File: config.mk
export PLATFORM = ihp-sg13g2
export DESIGN_NAME = neuron_mac_seq
export DESIGN_NICKNAME = d
export VERILOG_FILES = /design/src/rtl/neuron_mac_seq.sv
export SDC_FILE = /design/constraint.sdc
export NUM_CORES = 1
export LEC_CHECK = 0
export ABC_AREA = 1
export BUFFER_PORTS_ARGS = -buffer_cell sg13g2_buf_2
export CORE_ASPECT_RATIO = 0.8
export CORE_UTILIZATION = 62
export CTS_BUF_LIST = sg13g2_buf_4 sg13g2_buf_8
export CTS_CLUSTER_SIZE = 5
export DETAILED_ROUTE_END_ITERATION = 7
export PLACE_DENSITY = 0.9
export SLEW_MARGIN = 15
export SYNTH_ARGS = -nofsm -noshare
export SYNTH_HDL_FRONTEND = slang
export SYNTH_SLANG_ARGS = --single-unit
File: constraint.sdc
create_clock -name clk -period 3 [get_ports clk]
set_clock_uncertainty 0.2 [all_clocks]
set_input_delay 0.15 -clock clk [delete_from_list [all_inputs] [get_ports clk]]
set_output_delay 0.15 -clock clk [all_outputs]
set_load 0.005 [all_outputs]
File: src/rtl/neuron_mac_seq.sv
// Pipelined multiply-accumulate neuron: LANES products per beat, accumulated over
// up to MAX_BEATS beats, then bias, optional ReLU and saturation to OUT_W.
module neuron_mac_seq #(
  parameter int IN_W      = 5,
  parameter int W_W       = 5,
  parameter int LANES     = 4,
  parameter int MAX_BEATS = 4,
  parameter int OUT_W     = 12
) (
  input  logic                    clk,
  input  logic                    rst_n,
  input  logic                    in_valid,
  output logic                    in_ready,
  input  logic [LANES*IN_W-1:0]   in_data,
  input  logic [LANES*W_W-1:0]    in_wgt,
  input  logic                    in_last,
  input  logic [OUT_W-1:0]        bias,
  input  logic                    relu_en,
  output logic                    out_valid,
  input  logic                    out_ready,
  output logic [OUT_W-1:0]        result,
  output logic                    out_sat,
  output logic                    out_ovf
);

  localparam int PROD_W = IN_W + W_W;
  localparam int TREE_W = PROD_W + $clog2(LANES * MAX_BEATS) + 1;
  localparam int ACC_W  = ((TREE_W > OUT_W) ? TREE_W : OUT_W) + 1;
  localparam int CNT_W  = (MAX_BEATS > 1) ? $clog2(MAX_BEATS) : 1;

  localparam logic signed [ACC_W-1:0] OUT_MAX = {{(ACC_W-OUT_W+1){1'b0}}, {(OUT_W-1){1'b1}}};
  localparam logic signed [ACC_W-1:0] OUT_MIN = {{(ACC_W-OUT_W+1){1'b1}}, {(OUT_W-1){1'b0}}};

  logic                    en_s;
  logic                    accept_s;
  logic                    first_s;
  logic                    end_s;
  logic                    ovf_s;
  logic [CNT_W-1:0]        cnt_r;

  logic signed [ACC_W-1:0] prod_s [LANES];
  logic signed [ACC_W-1:0] s1_prod_r [LANES];
  logic                    s1_valid_r;
  logic                    s1_first_r;
  logic                    s1_end_r;
  logic                    s1_ovf_r;
  logic                    s1_relu_r;
  logic signed [OUT_W-1:0] s1_bias_r;

  logic signed [ACC_W-1:0] acc_r;
  logic signed [ACC_W-1:0] sum_s;
  logic signed [ACC_W-1:0] base_s;
  logic signed [ACC_W-1:0] v_s;
  logic signed [ACC_W-1:0] relu_v_s;
  logic        [OUT_W-1:0] clip_s;
  logic                    sat_s;

  assign en_s     = !out_valid | out_ready;
  assign in_ready = en_s;
  assign accept_s = in_valid & en_s;
  assign first_s  = (cnt_r == {CNT_W{1'b0}});
  assign end_s    = in_last | (cnt_r == CNT_W'(MAX_BEATS - 1));
  // A single-beat configuration always ends on in_last semantics, never by force.
  assign ovf_s    = (MAX_BEATS > 1) & !in_last & (cnt_r == CNT_W'(MAX_BEATS - 1));

  // Per-lane signed products, sign-extended to the accumulator width.
  always_comb begin
    for (int k = 0; k < LANES; k++) begin
      prod_s[k] = ACC_W'($signed(in_data[k*IN_W +: IN_W]) * $signed(in_wgt[k*W_W +: W_W]));
    end
  end

  // Accumulate base, ReLU and clip for the beat held in S1.
  always_comb begin
    sum_s = {ACC_W{1'b0}};
    for (int k = 0; k < LANES; k++) begin
      sum_s = sum_s + s1_prod_r[k];
    end
    base_s = s1_first_r ? ACC_W'(s1_bias_r) : acc_r;
    v_s    = base_s + sum_s;
    if (s1_relu_r && (v_s < $signed({ACC_W{1'b0}}))) begin
      relu_v_s = {ACC_W{1'b0}};
    end else begin
      relu_v_s = v_s;
    end
    if (relu_v_s > OUT_MAX) begin
      clip_s = OUT_MAX[OUT_W-1:0];
      sat_s  = 1'b1;
    end else if (relu_v_s < OUT_MIN) begin
      clip_s = OUT_MIN[OUT_W-1:0];
      sat_s  = 1'b1;
    end else begin
      clip_s = relu_v_s[OUT_W-1:0];
      sat_s  = 1'b0;
    end
  end

  // Beat counter: restarts after every vector-ending beat.
  always_ff @(posedge clk or negedge rst_n) begin
    if (!rst_n) begin
      cnt_r <= {CNT_W{1'b0}};
    end else if (accept_s) begin
      cnt_r <= end_s ? {CNT_W{1'b0}} : cnt_r + CNT_W'(1);
    end else begin
      cnt_r <= cnt_r;
    end
  end

  // Stage 1: register products and vector tags of the accepted beat.
  always_ff @(posedge clk or negedge rst_n) begin
    if (!rst_n) begin
      for (int k = 0; k < LANES; k++) begin
        s1_prod_r[k] <= {ACC_W{1'b0}};
      end
      s1_valid_r <= 1'b0;
      s1_first_r <= 1'b0;
      s1_end_r   <= 1'b0;
      s1_ovf_r   <= 1'b0;
      s1_relu_r  <= 1'b0;
      s1_bias_r  <= {OUT_W{1'b0}};
    end else if (en_s) begin
      s1_valid_r <= accept_s;
      if (accept_s) begin
        for (int k = 0; k < LANES; k++) begin
          s1_prod_r[k] <= prod_s[k];
        end
        s1_first_r <= first_s;
        s1_end_r   <= end_s;
        s1_ovf_r   <= ovf_s;
        s1_relu_r  <= relu_en;
        if (first_s) begin
          s1_bias_r <= bias;
        end
      end
    end
  end

  // Stage 2: accumulator update and output holding register.
  always_ff @(posedge clk or negedge rst_n) begin
    if (!rst_n) begin
      acc_r     <= {ACC_W{1'b0}};
      out_valid <= 1'b0;
      result    <= {OUT_W{1'b0}};
      out_sat   <= 1'b0;
      out_ovf   <= 1'b0;
    end else begin
      if (en_s && s1_valid_r) begin
        acc_r <= v_s;
      end
      if (en_s && s1_valid_r && s1_end_r) begin
        out_valid <= 1'b1;
        result    <= clip_s;
        out_sat   <= sat_s;
        out_ovf   <= s1_ovf_r;
      end else if (out_valid && out_ready) begin
        out_valid <= 1'b0;
      end
    end
  end

endmodule

==> impl_metrics.yaml, run 1 <==
logic_synthesis:
  synth_common_cells: "177 x nand2_1, 148 x xnor2_1, 127 x inv_1"
  synth_area_leaders: "dfrbpq_1 28%, xnor2_1 14%, nand2_1 8.2%"
  synth-seq-cells: 90
  yosys.area.top_type_share: 0.282
  postSynthCellCount: 1262
  synth_warnings: 1
  synth_nets: 1320
  ys_types: 28
  seq_area_frac_synth: 0.282
  synth_comb_area_leader: "simple AND/OR/NAND/NOR gates"
  syn_avg_cell_area_um2: 12.4
  yosysTopAreaCell: "dfrbpq_1"
  synth_xor_area_frac: 0.210
  ys.flop_type: "dfrbpq_1"
  yosys.area_share.simple: 0.291
  synthMuxAreaShare: 0.0186
  syn_area_um2: 15600
  synth.most_common_cell: "nand2_1"
  synth-compound-area-share: 0.128
setup_path:
  critPathCaptureType: "flip-flop"
  crit_path_top_delay_cell: "dfrbpq_2"
  critPathLaunchType: "flip-flop"
  startpoint: "s1_prod_r[1]"
  critPathMaxStageDelay_ns: 0.22
  worst_ep_arrival_time_ns: 3.59
  critPathRequiredTime_ns: 2.92
  criticalPathCategory: "reg -> reg"
  regToRegStartpoint: "s1_prod_r[1]"
  crit_top_cell: "nand2_2"
  worstPathMaxFanout: 8
placement:
  place.port_buffers: 73
  place_hpwl_mm: 22.8
  place_inst: 1343
  globalplace.congestion: 0.515
detailed_routing:
  dr.pass1.iters: 7
  drc: 0
  wl_per_cell_um: 25.6
  dr.first_iter.drc_count: 883
  postRouteAntennaNets: 0
  vias_per_cell: 6.37
  wl_mm: 37.5
  route.vias.total: 9353
die:
  io_pins: 74
  die_w_um: 213
  fp.dieArea_um2: 37600
  rows: 37
  tap_cells: 0
  start_util: 0.631
  die_h_um: 177
  coreArea_um2: 24800
grt:
  antenna_found_initial: 0
  grt_pass1_vias: 9036
  overflow: 0
  grt_max_degree: 17
  grt_pass1_wl_mm: 58.2
  gr-usage-all-layers: 0.131
job:
  cap_violations: 0
layout:
  drive_gt1_frac: 0.163
  fin_cells: 1468
  syn_to_final_growth_pct: 14.8
  layout.nets: 1522
  antenna_cells: 0
cts:
  cts_buffers: 17
  clockBufferDepth: 2
  clk_latency_ns: 0.24
  cts.sinks: 90
  cts_root_buffer: "buf_8"
  cts.htree.levels: 4
  cts_tree: "built"
  clk_pin_slew_ns: 0.03
timing:
  post-route-period-util: 1.22
  fin_ws_ns: -0.668
  drv_slew: 0
  hold_viol: 0
  rsz0062_at_grt: "yes"
  setup_violations: 20
  slew_headroom: 0.748
  drv_fanout: 1
  fmax_ghz: 0.273
  final.min_clock_period_ns: 3.67
  final.setup.tns_ns: -9.97
  worst_slew_pin_slew_ns: 0.631
status:
  outcome: "finished, violations left"
  violations: "fanout limit, setup timing"
worst_hold_path:
  min_from: "out_ready"
  min_path_type: "in -> reg"
==> placed cells by master, fill, tap and decap left out, types with 41 or more instances in the layout <==
cell type,n
buf_1,105
xor2_1,78
nand2b_1,55
nand3_1,41
xnor2_1,148
nor2_1,113
buf_2,87
a21oi_1,100
inv_1,131
nand2_2,59
dfrbpq_1,85
nand2_1,157
o21ai_1,87
==> stage by stage <==
step                hold slack [ns]  utilization  setup WS [ns]  area [µm²]
floorplan                    0.0470            -          0.259       15600
global placement             0.0799        0.659         0.0533       16300
detailed placement           0.0833        0.659         -0.134       16300
CTS                          0.0208        0.725        -0.0542       18000
global route                 0.0391        0.724         -0.854       17900
finish                       0.0590        0.724         -0.668       17900
==> registers in the layout, indices dropped and copies added, names as in the netlist <==
signal,flops
out_sat,1
result,12
s1_ovf_r,1
acc_r,16
out_ovf,1
s1_bias_r,12
out_valid,1
cnt_r,2
s1_end_r,1
s1_prod_r,40
s1_valid_r,1
s1_first_r,1
s1_relu_r,1
==> worst max-delay path: cells and delay by family, from the launching register on <==
family,cells,cell delay [ns]
DFF,1,0.22
and+or+nand+nor,30,2.54
AOI/OAI and AO/OA,1,0.14
buffers and inverters,5,0.46
==> path summary, 6_finish.rpt <==
| kind | slack (ns) | cells after the start | endpoint |
|---|---|---|---|
| max | -0.67 | 36 | result[2] |
| min | 0.06 | 3 | s1_valid_r |
| max reg2reg | -0.67 | 36 | result[2] |
| min reg2reg | 0.09 | 2 | s1_ovf_r |
| max in group asynchronous | 1.48 | 5 | s1_ovf_r |
| min in group asynchronous | 0.34 | 2 | acc_r[5] |
==> layout make-up <==
type | instances | area [µm²]
inverters | 136 | 764
clock buffers | 17 | 401
multi-input cells | 997 | 10300
repair buffers | 222 | 2050
fillers | 1068 | 6840
clock inverters | 6 | 32.7
flip-flops and latches | 90 | 4420
==> layer usage <==
| metal | global-route usage | wire length (µm) | up-vias |
|---|---|---|---|
| Metal2 | 0.333 | 17900 | 4180 |
| Metal1 | - | - | 4444 |
| Metal3 | 0.175 | 14200 | 709 |
| Metal5 | 0 | 142 | - |
| Metal4 | 0.0391 | 5310 | 20 |
==> cell families after synthesis <==
| logic type | count (synthesis) |
|---|---|
| and+or+nand+nor | 541 |
| muxes | 16 |
| AOI/OAI and AO/OA | 214 |
| xor gates and xnor gates | 226 |
| DFF | 90 |
| buffers and inverters | 175 |
==> what timing repair did <==
action | 4_1_cts | 5_1_grt
hold buffers | 23 | 0
resized for setup | 13 | 45
hold endpoints to repair | 22 | 0
setup endpoints to repair | 12 | 24
setup buffers | 110 | 36
pin swaps | 31 | 35
Power of run 1 is not shown: default switching activity piles up to over one toggle a cycle in this logic, so the estimate is an artifact.
==> run 2: changes to the inputs <==
--- a/config.mk
+++ b/config.mk
@@ -6,13 +6,14 @@
 export NUM_CORES = 1
 export LEC_CHECK = 0
 export ABC_AREA = 1
+export ABC_CLOCK_PERIOD_IN_PS = 3000
 export BUFFER_PORTS_ARGS = -buffer_cell sg13g2_buf_2
 export CORE_ASPECT_RATIO = 0.8
-export CORE_UTILIZATION = 62
+export CORE_UTILIZATION = 29
 export CTS_BUF_LIST = sg13g2_buf_4 sg13g2_buf_8
 export CTS_CLUSTER_SIZE = 5
 export DETAILED_ROUTE_END_ITERATION = 7
-export PLACE_DENSITY = 0.9
+export PLACE_DENSITY_LB_ADDON = 0.2
 export SLEW_MARGIN = 15
 export SYNTH_ARGS = -nofsm -noshare
 export SYNTH_HDL_FRONTEND = slang
==> impl_metrics.yaml, run 2 (synthesis gave the netlist of run 1 again) <==
status:
  outcome: "finished, violations left"
  violations: "fanout limit, setup timing"
cts:
  clockBufferDepth: 2
  cts_root_buffer: "buf_8"
  cts_buffers: 17
  cts_tree: "built"
  clk_pin_slew_ns: 0.04
  cts.htree.levels: 4
  cts.sinks: 90
  clk_latency_ns: 0.24
timing:
  slew_headroom: 0.849
  hold_ws_ns: 0.101
  worst_slew_pin_slew_ns: 0.379
  rsz0062_at_grt: "yes"
  post-route-period-util: 1.02
  fin_ws_ns: -0.0655
  hold_viol: 0
  drv_fanout: 1
  fmax_ghz: 0.326
  setup_violations: 12
  final.min_clock_period_ns: 3.07
  drv_slew: 0
worst_hold_path:
  min_from: "s1_ovf_r"
  hold_depth: 2
  min_path_type: "reg -> reg"
  holdPathEnd: "out_ovf"
detailed_routing:
  drc: 0
  postRouteAntennaNets: 0
  wl_per_cell_um: 20.9
  wl_mm: 30.4
  dr.first_iter.drc_count: 213
  vias_per_cell: 5.37
  dr.pass1.iters: 4
  route.vias.total: 7813
setup_path:
  worstPathMaxFanout: 8
  crit_family: "simple AND/OR/NAND/NOR gates"
  crit_buf_inv: 2
  regToRegStartpoint: "s1_prod_r[4]"
  critPathMaxStageDelay_ns: 0.19
  critPathCaptureType: "flip-flop"
  worst_ep_arrival_time_ns: 2.99
  rrSetupSlack_ns: -0.07
  critPathLaunchType: "flip-flop"
  crit_top_cell: "nand2_2"
  crit_path_top_delay_cell: "dfrbpq_2"
  r2r_end: "result[4]"
  criticalPathCategory: "reg -> reg"
  rr_worst_depth: 28
  critPathRequiredTime_ns: 2.93
layout:
  largest_reg_flops: 40
  final_cell_mix: "168 x nand2_1, 148 x xnor2_1, 133 x inv_1, 118 x nor2_1, 105 x a21oi_1"
  regMostFlops: "s1_prod_r"
  top_regs: "s1_prod_r (40), acc_r (16)"
  drive_gt1_frac: 0.140
  layout_commonest_cell: "nand2_1"
  layout.nets: 1508
  antenna_cells: 0
  syn_to_final_growth_pct: 13.4
die:
  fp.dieArea_um2: 71500
  tap_cells: 0
  start_util: 0.295
  coreArea_um2: 52900
  io_pins: 74
  rows: 54
  die_h_um: 243
  die_w_um: 295
grt:
  overflow: 0
  grt_max_degree: 17
  grt_pass1_wl_mm: 49.8
  antenna_found_initial: 0
  grt_pass1_vias: 8586
  gr-usage-all-layers: 0.0583
placement:
  place.port_buffers: 73
  place_hpwl_mm: 25.1
  globalplace.congestion: 0.502
job:
  cap_violations: 0
## run 2: cell count changes in the layout (fill, tap and decap cells not counted), sizes merged
cell	before	now
buf	216	202
## run 2: worst max path at each step
| stage | from | endpoint | slack, ns | depth (start not counted) |
|---|---|---|---|---|
| final | s1_prod_r[4] | result[4] | -0.07 | 28 |
| after detailed placement | s1_prod_r[18] | result[7] | -0.05 | 35 |
| after global routing | s1_prod_r[4] | result[7] | -0.39 | 28 |
| after global placement | s1_prod_r[20] | result[5] | -0.02 | 27 |
| after CTS | s1_prod_r[20] | result[0] | -0.04 | 27 |
| after floorplan | s1_prod_r[18] | result[10] | 0.26 | 36 |
## run 2: area by class of cell
class / instances / area (µm²)
fill: 3598 / 35200
inverter: 136 / 757
sequential: 90 / 4420
timing repair buffer: 208 / 1930
multi-input combinational: 997 / 10200
clock inverter: 6 / 32.7
clock buffer: 17 / 401
## run 2: routing by layer
layer   global-route usage  vias up  routed length (µm)
Metal5                   0        -                   0
Metal4            0.000359        0                 252
Metal3               0.108       53               15000
Metal2               0.126     3341               15200
Metal1                   -     4419                   -
## run 2: per-stage QoR
step                std cells  worst slack (ns)  area (µm²)  setup TNS, ns  utilization
global route             1454            -0.385       17700          -4.91        0.335
CTS                      1458           -0.0378       17700         -0.342        0.335
floorplan                1262             0.259       15600              0            -
detailed placement       1367           -0.0533       16500         -0.398        0.312
global placement         1367           -0.0211       16500         -0.140        0.312
finish                   1454           -0.0655       17700         -0.656        0.335
## run 2: worst reg2reg max path: cells and delay by family, from the launching register on
kind	cells	stage delay, ns
and+or+nand+nor	19	1.32
xor gates and xnor gates	7	1.03
buffers and inverters	2	0.21
DFF	1	0.19
## run 2: timing repair
| action | in CTS | in global routing |
|---|---|---|
| setup endpoints to repair | 12 | 18 |
| hold buffers | 23 | 0 |
| setup buffers | 45 | 18 |
| pin swaps | 11 | 30 |
| resized for setup | 9 | 14 |
| gates cloned | 0 | 0 |
| hold endpoints to repair | 22 | 0 |
Power of run 2 is left out for the same reason.
==> run 3: changes to the inputs <==
--- a/config.mk
+++ b/config.mk
@@ -6,7 +6,7 @@
 export NUM_CORES = 1
 export LEC_CHECK = 0
 export ABC_AREA = 1
-export ABC_CLOCK_PERIOD_IN_PS = 3000
+export ABC_CLOCK_PERIOD_IN_PS = 2800
 export BUFFER_PORTS_ARGS = -buffer_cell sg13g2_buf_2
 export CORE_ASPECT_RATIO = 0.8
 export CORE_UTILIZATION = 29
==> constraint.sdc (replaced) <==
create_clock -name clk -period 2.8 [get_ports clk]
set_clock_uncertainty 0.2 [all_clocks]
set_input_delay 0.14 -clock clk [delete_from_list [all_inputs] [get_ports clk]]
set_output_delay 0.14 -clock clk [all_outputs]
set_load 0.005 [all_outputs]
==> impl_metrics.yaml, run 3 (synthesis gave the netlist of run 1 again) <==
status:
  outcome: "finished, violations left"
  violations: "fanout limit, setup timing"
grt:
  grt_pass1_wl_mm: 50.2
  overflow: 0
  grt_max_degree: 17
  grt_pass1_vias: 8540
  antenna_found_initial: 0
  gr-usage-all-layers: 0.0585
timing:
  post-route-period-util: 1.10
  hold_ws_ns: 0.0704
  fin_ws_ns: -0.281
  worst_slew_pin_slew_ns: 0.362
  slew_headroom: 0.856
  setup_violations: 17
  final.min_clock_period_ns: 3.08
  hold_viol: 0
  drv_fanout: 1
  drv_slew: 0
  fmax_ghz: 0.325
  rsz0062_at_grt: "yes"
layout:
  syn_to_final_growth_pct: 15.7
  top_regs: "s1_prod_r (40), acc_r (16)"
  drive_gt1_frac: 0.141
  antenna_cells: 0
  largest_reg_flops: 40
  multiInputGateArea_um2: 10200
  fill_cells: 3622
  layout_commonest_cell: "nand2_1"
  layout.nets: 1553
  register_area_um2: 4420
  regMostFlops: "s1_prod_r"
  final_core_util: 0.342
  final_cell_mix: "170 x nand2_1, 148 x xnor2_1, 144 x buf_1, 133 x inv_1, 116 x nor2_1"
die:
  io_pins: 74
  die_w_um: 295
  start_util: 0.295
  fp.dieArea_um2: 71500
  die_h_um: 243
  rows: 54
  coreArea_um2: 52900
  tap_cells: 0
setup_path:
  worst_ep_arrival_time_ns: 3.00
  critPathRequiredTime_ns: 2.72
  critPathLaunchType: "flip-flop"
  criticalPathCategory: "reg -> reg"
  crit_path_top_delay_cell: "dfrbpq_2"
  critPathCaptureType: "flip-flop"
  critPathMaxStageDelay_ns: 0.21
  worstPathMaxFanout: 4
detailed_routing:
  wl_mm: 30.5
  dr.pass1.iters: 4
  route.vias.total: 7948
  vias_per_cell: 5.30
  wl_per_cell_um: 20.4
  dr.first_iter.drc_count: 223
  postRouteAntennaNets: 0
  drc: 0
cts:
  cts.htree.levels: 4
  cts_tree: "built"
  clockBufferDepth: 2
  cts.sinks: 90
  cts_buffers: 17
  cts_root_buffer: "buf_8"
  clk_latency_ns: 0.23
  clk_pin_slew_ns: 0.03
placement:
  place.port_buffers: 73
  dp_worst_setup_slack_ns: -0.281
  globalplace.congestion: 0.503
  place_hpwl_mm: 25.4
job:
  cap_violations: 0
worst_hold_path:
  min_path_type: "in -> reg"
-- run 3: metal layers --
metal   up-vias  part of all wire  global-route usage  routed length, µm
Metal1     4498                 -                   -                  -
Metal2     3414              0.50               0.127              15300
Metal3       36              0.49               0.108              15100
Metal4        0            0.0056                   0                171
Metal5        -                 0                   0                  0
-- run 3: layout make-up --
type	instances	area share
clock buffer	17	0.0222
clock inverter	6	0.00181
inverter	136	0.0418
timing repair buffer	253	0.126
sequential	90	0.244
multi-input combinational	997	0.564
-- run 3: worst max-delay path, delay by kind of cell (launching register included) --
| kind | cells | cell delay (ns) |
|---|---|---|
| DFF | 1 | 0.21 |
| and+or+nand+nor | 22 | 1.36 |
| AOI/OAI and AO/OA | 1 | 0.07 |
| buffers and inverters | 16 | 0.97 |
| xor gates and xnor gates | 1 | 0.15 |
-- run 3: path summary, 6_finish.rpt --
check | from | cells after the start | slack (ns) | to
min reg2reg | s1_ovf_r | 2 | 0.10 | out_ovf
max | s1_prod_r[18] | 40 | -0.28 | result[9]
max reg2reg | s1_prod_r[18] | 40 | -0.28 | result[9]
max in group asynchronous | rst_n | 4 | 1.71 | s1_prod_r[1]
min | in_data[16] | 5 | 0.07 | s1_prod_r[1]
min in group asynchronous | rst_n | 2 | 0.11 | acc_r[4]
-- run 3: through the flow --
stage               area, µm²  setup TNS [ns]  std cells
floorplan               15600               0       1262
finish                  18100           -3.36       1499
detailed placement      16900           -3.21       1413
global route            18100           -8.51       1499
CTS                     17900           -2.19       1491
global placement        16900           -1.62       1413
-- run 3: repair_timing --
item / in CTS / in global routing
setup buffers: 32 / 14
hold endpoints to repair: 22 / 0
pin swaps: 11 / 21
hold buffers: 23 / 0
gates resized for setup: 10 / 22
endpoints found under the setup margin: 15 / 23
Power of run 3 is left out for the same reason.
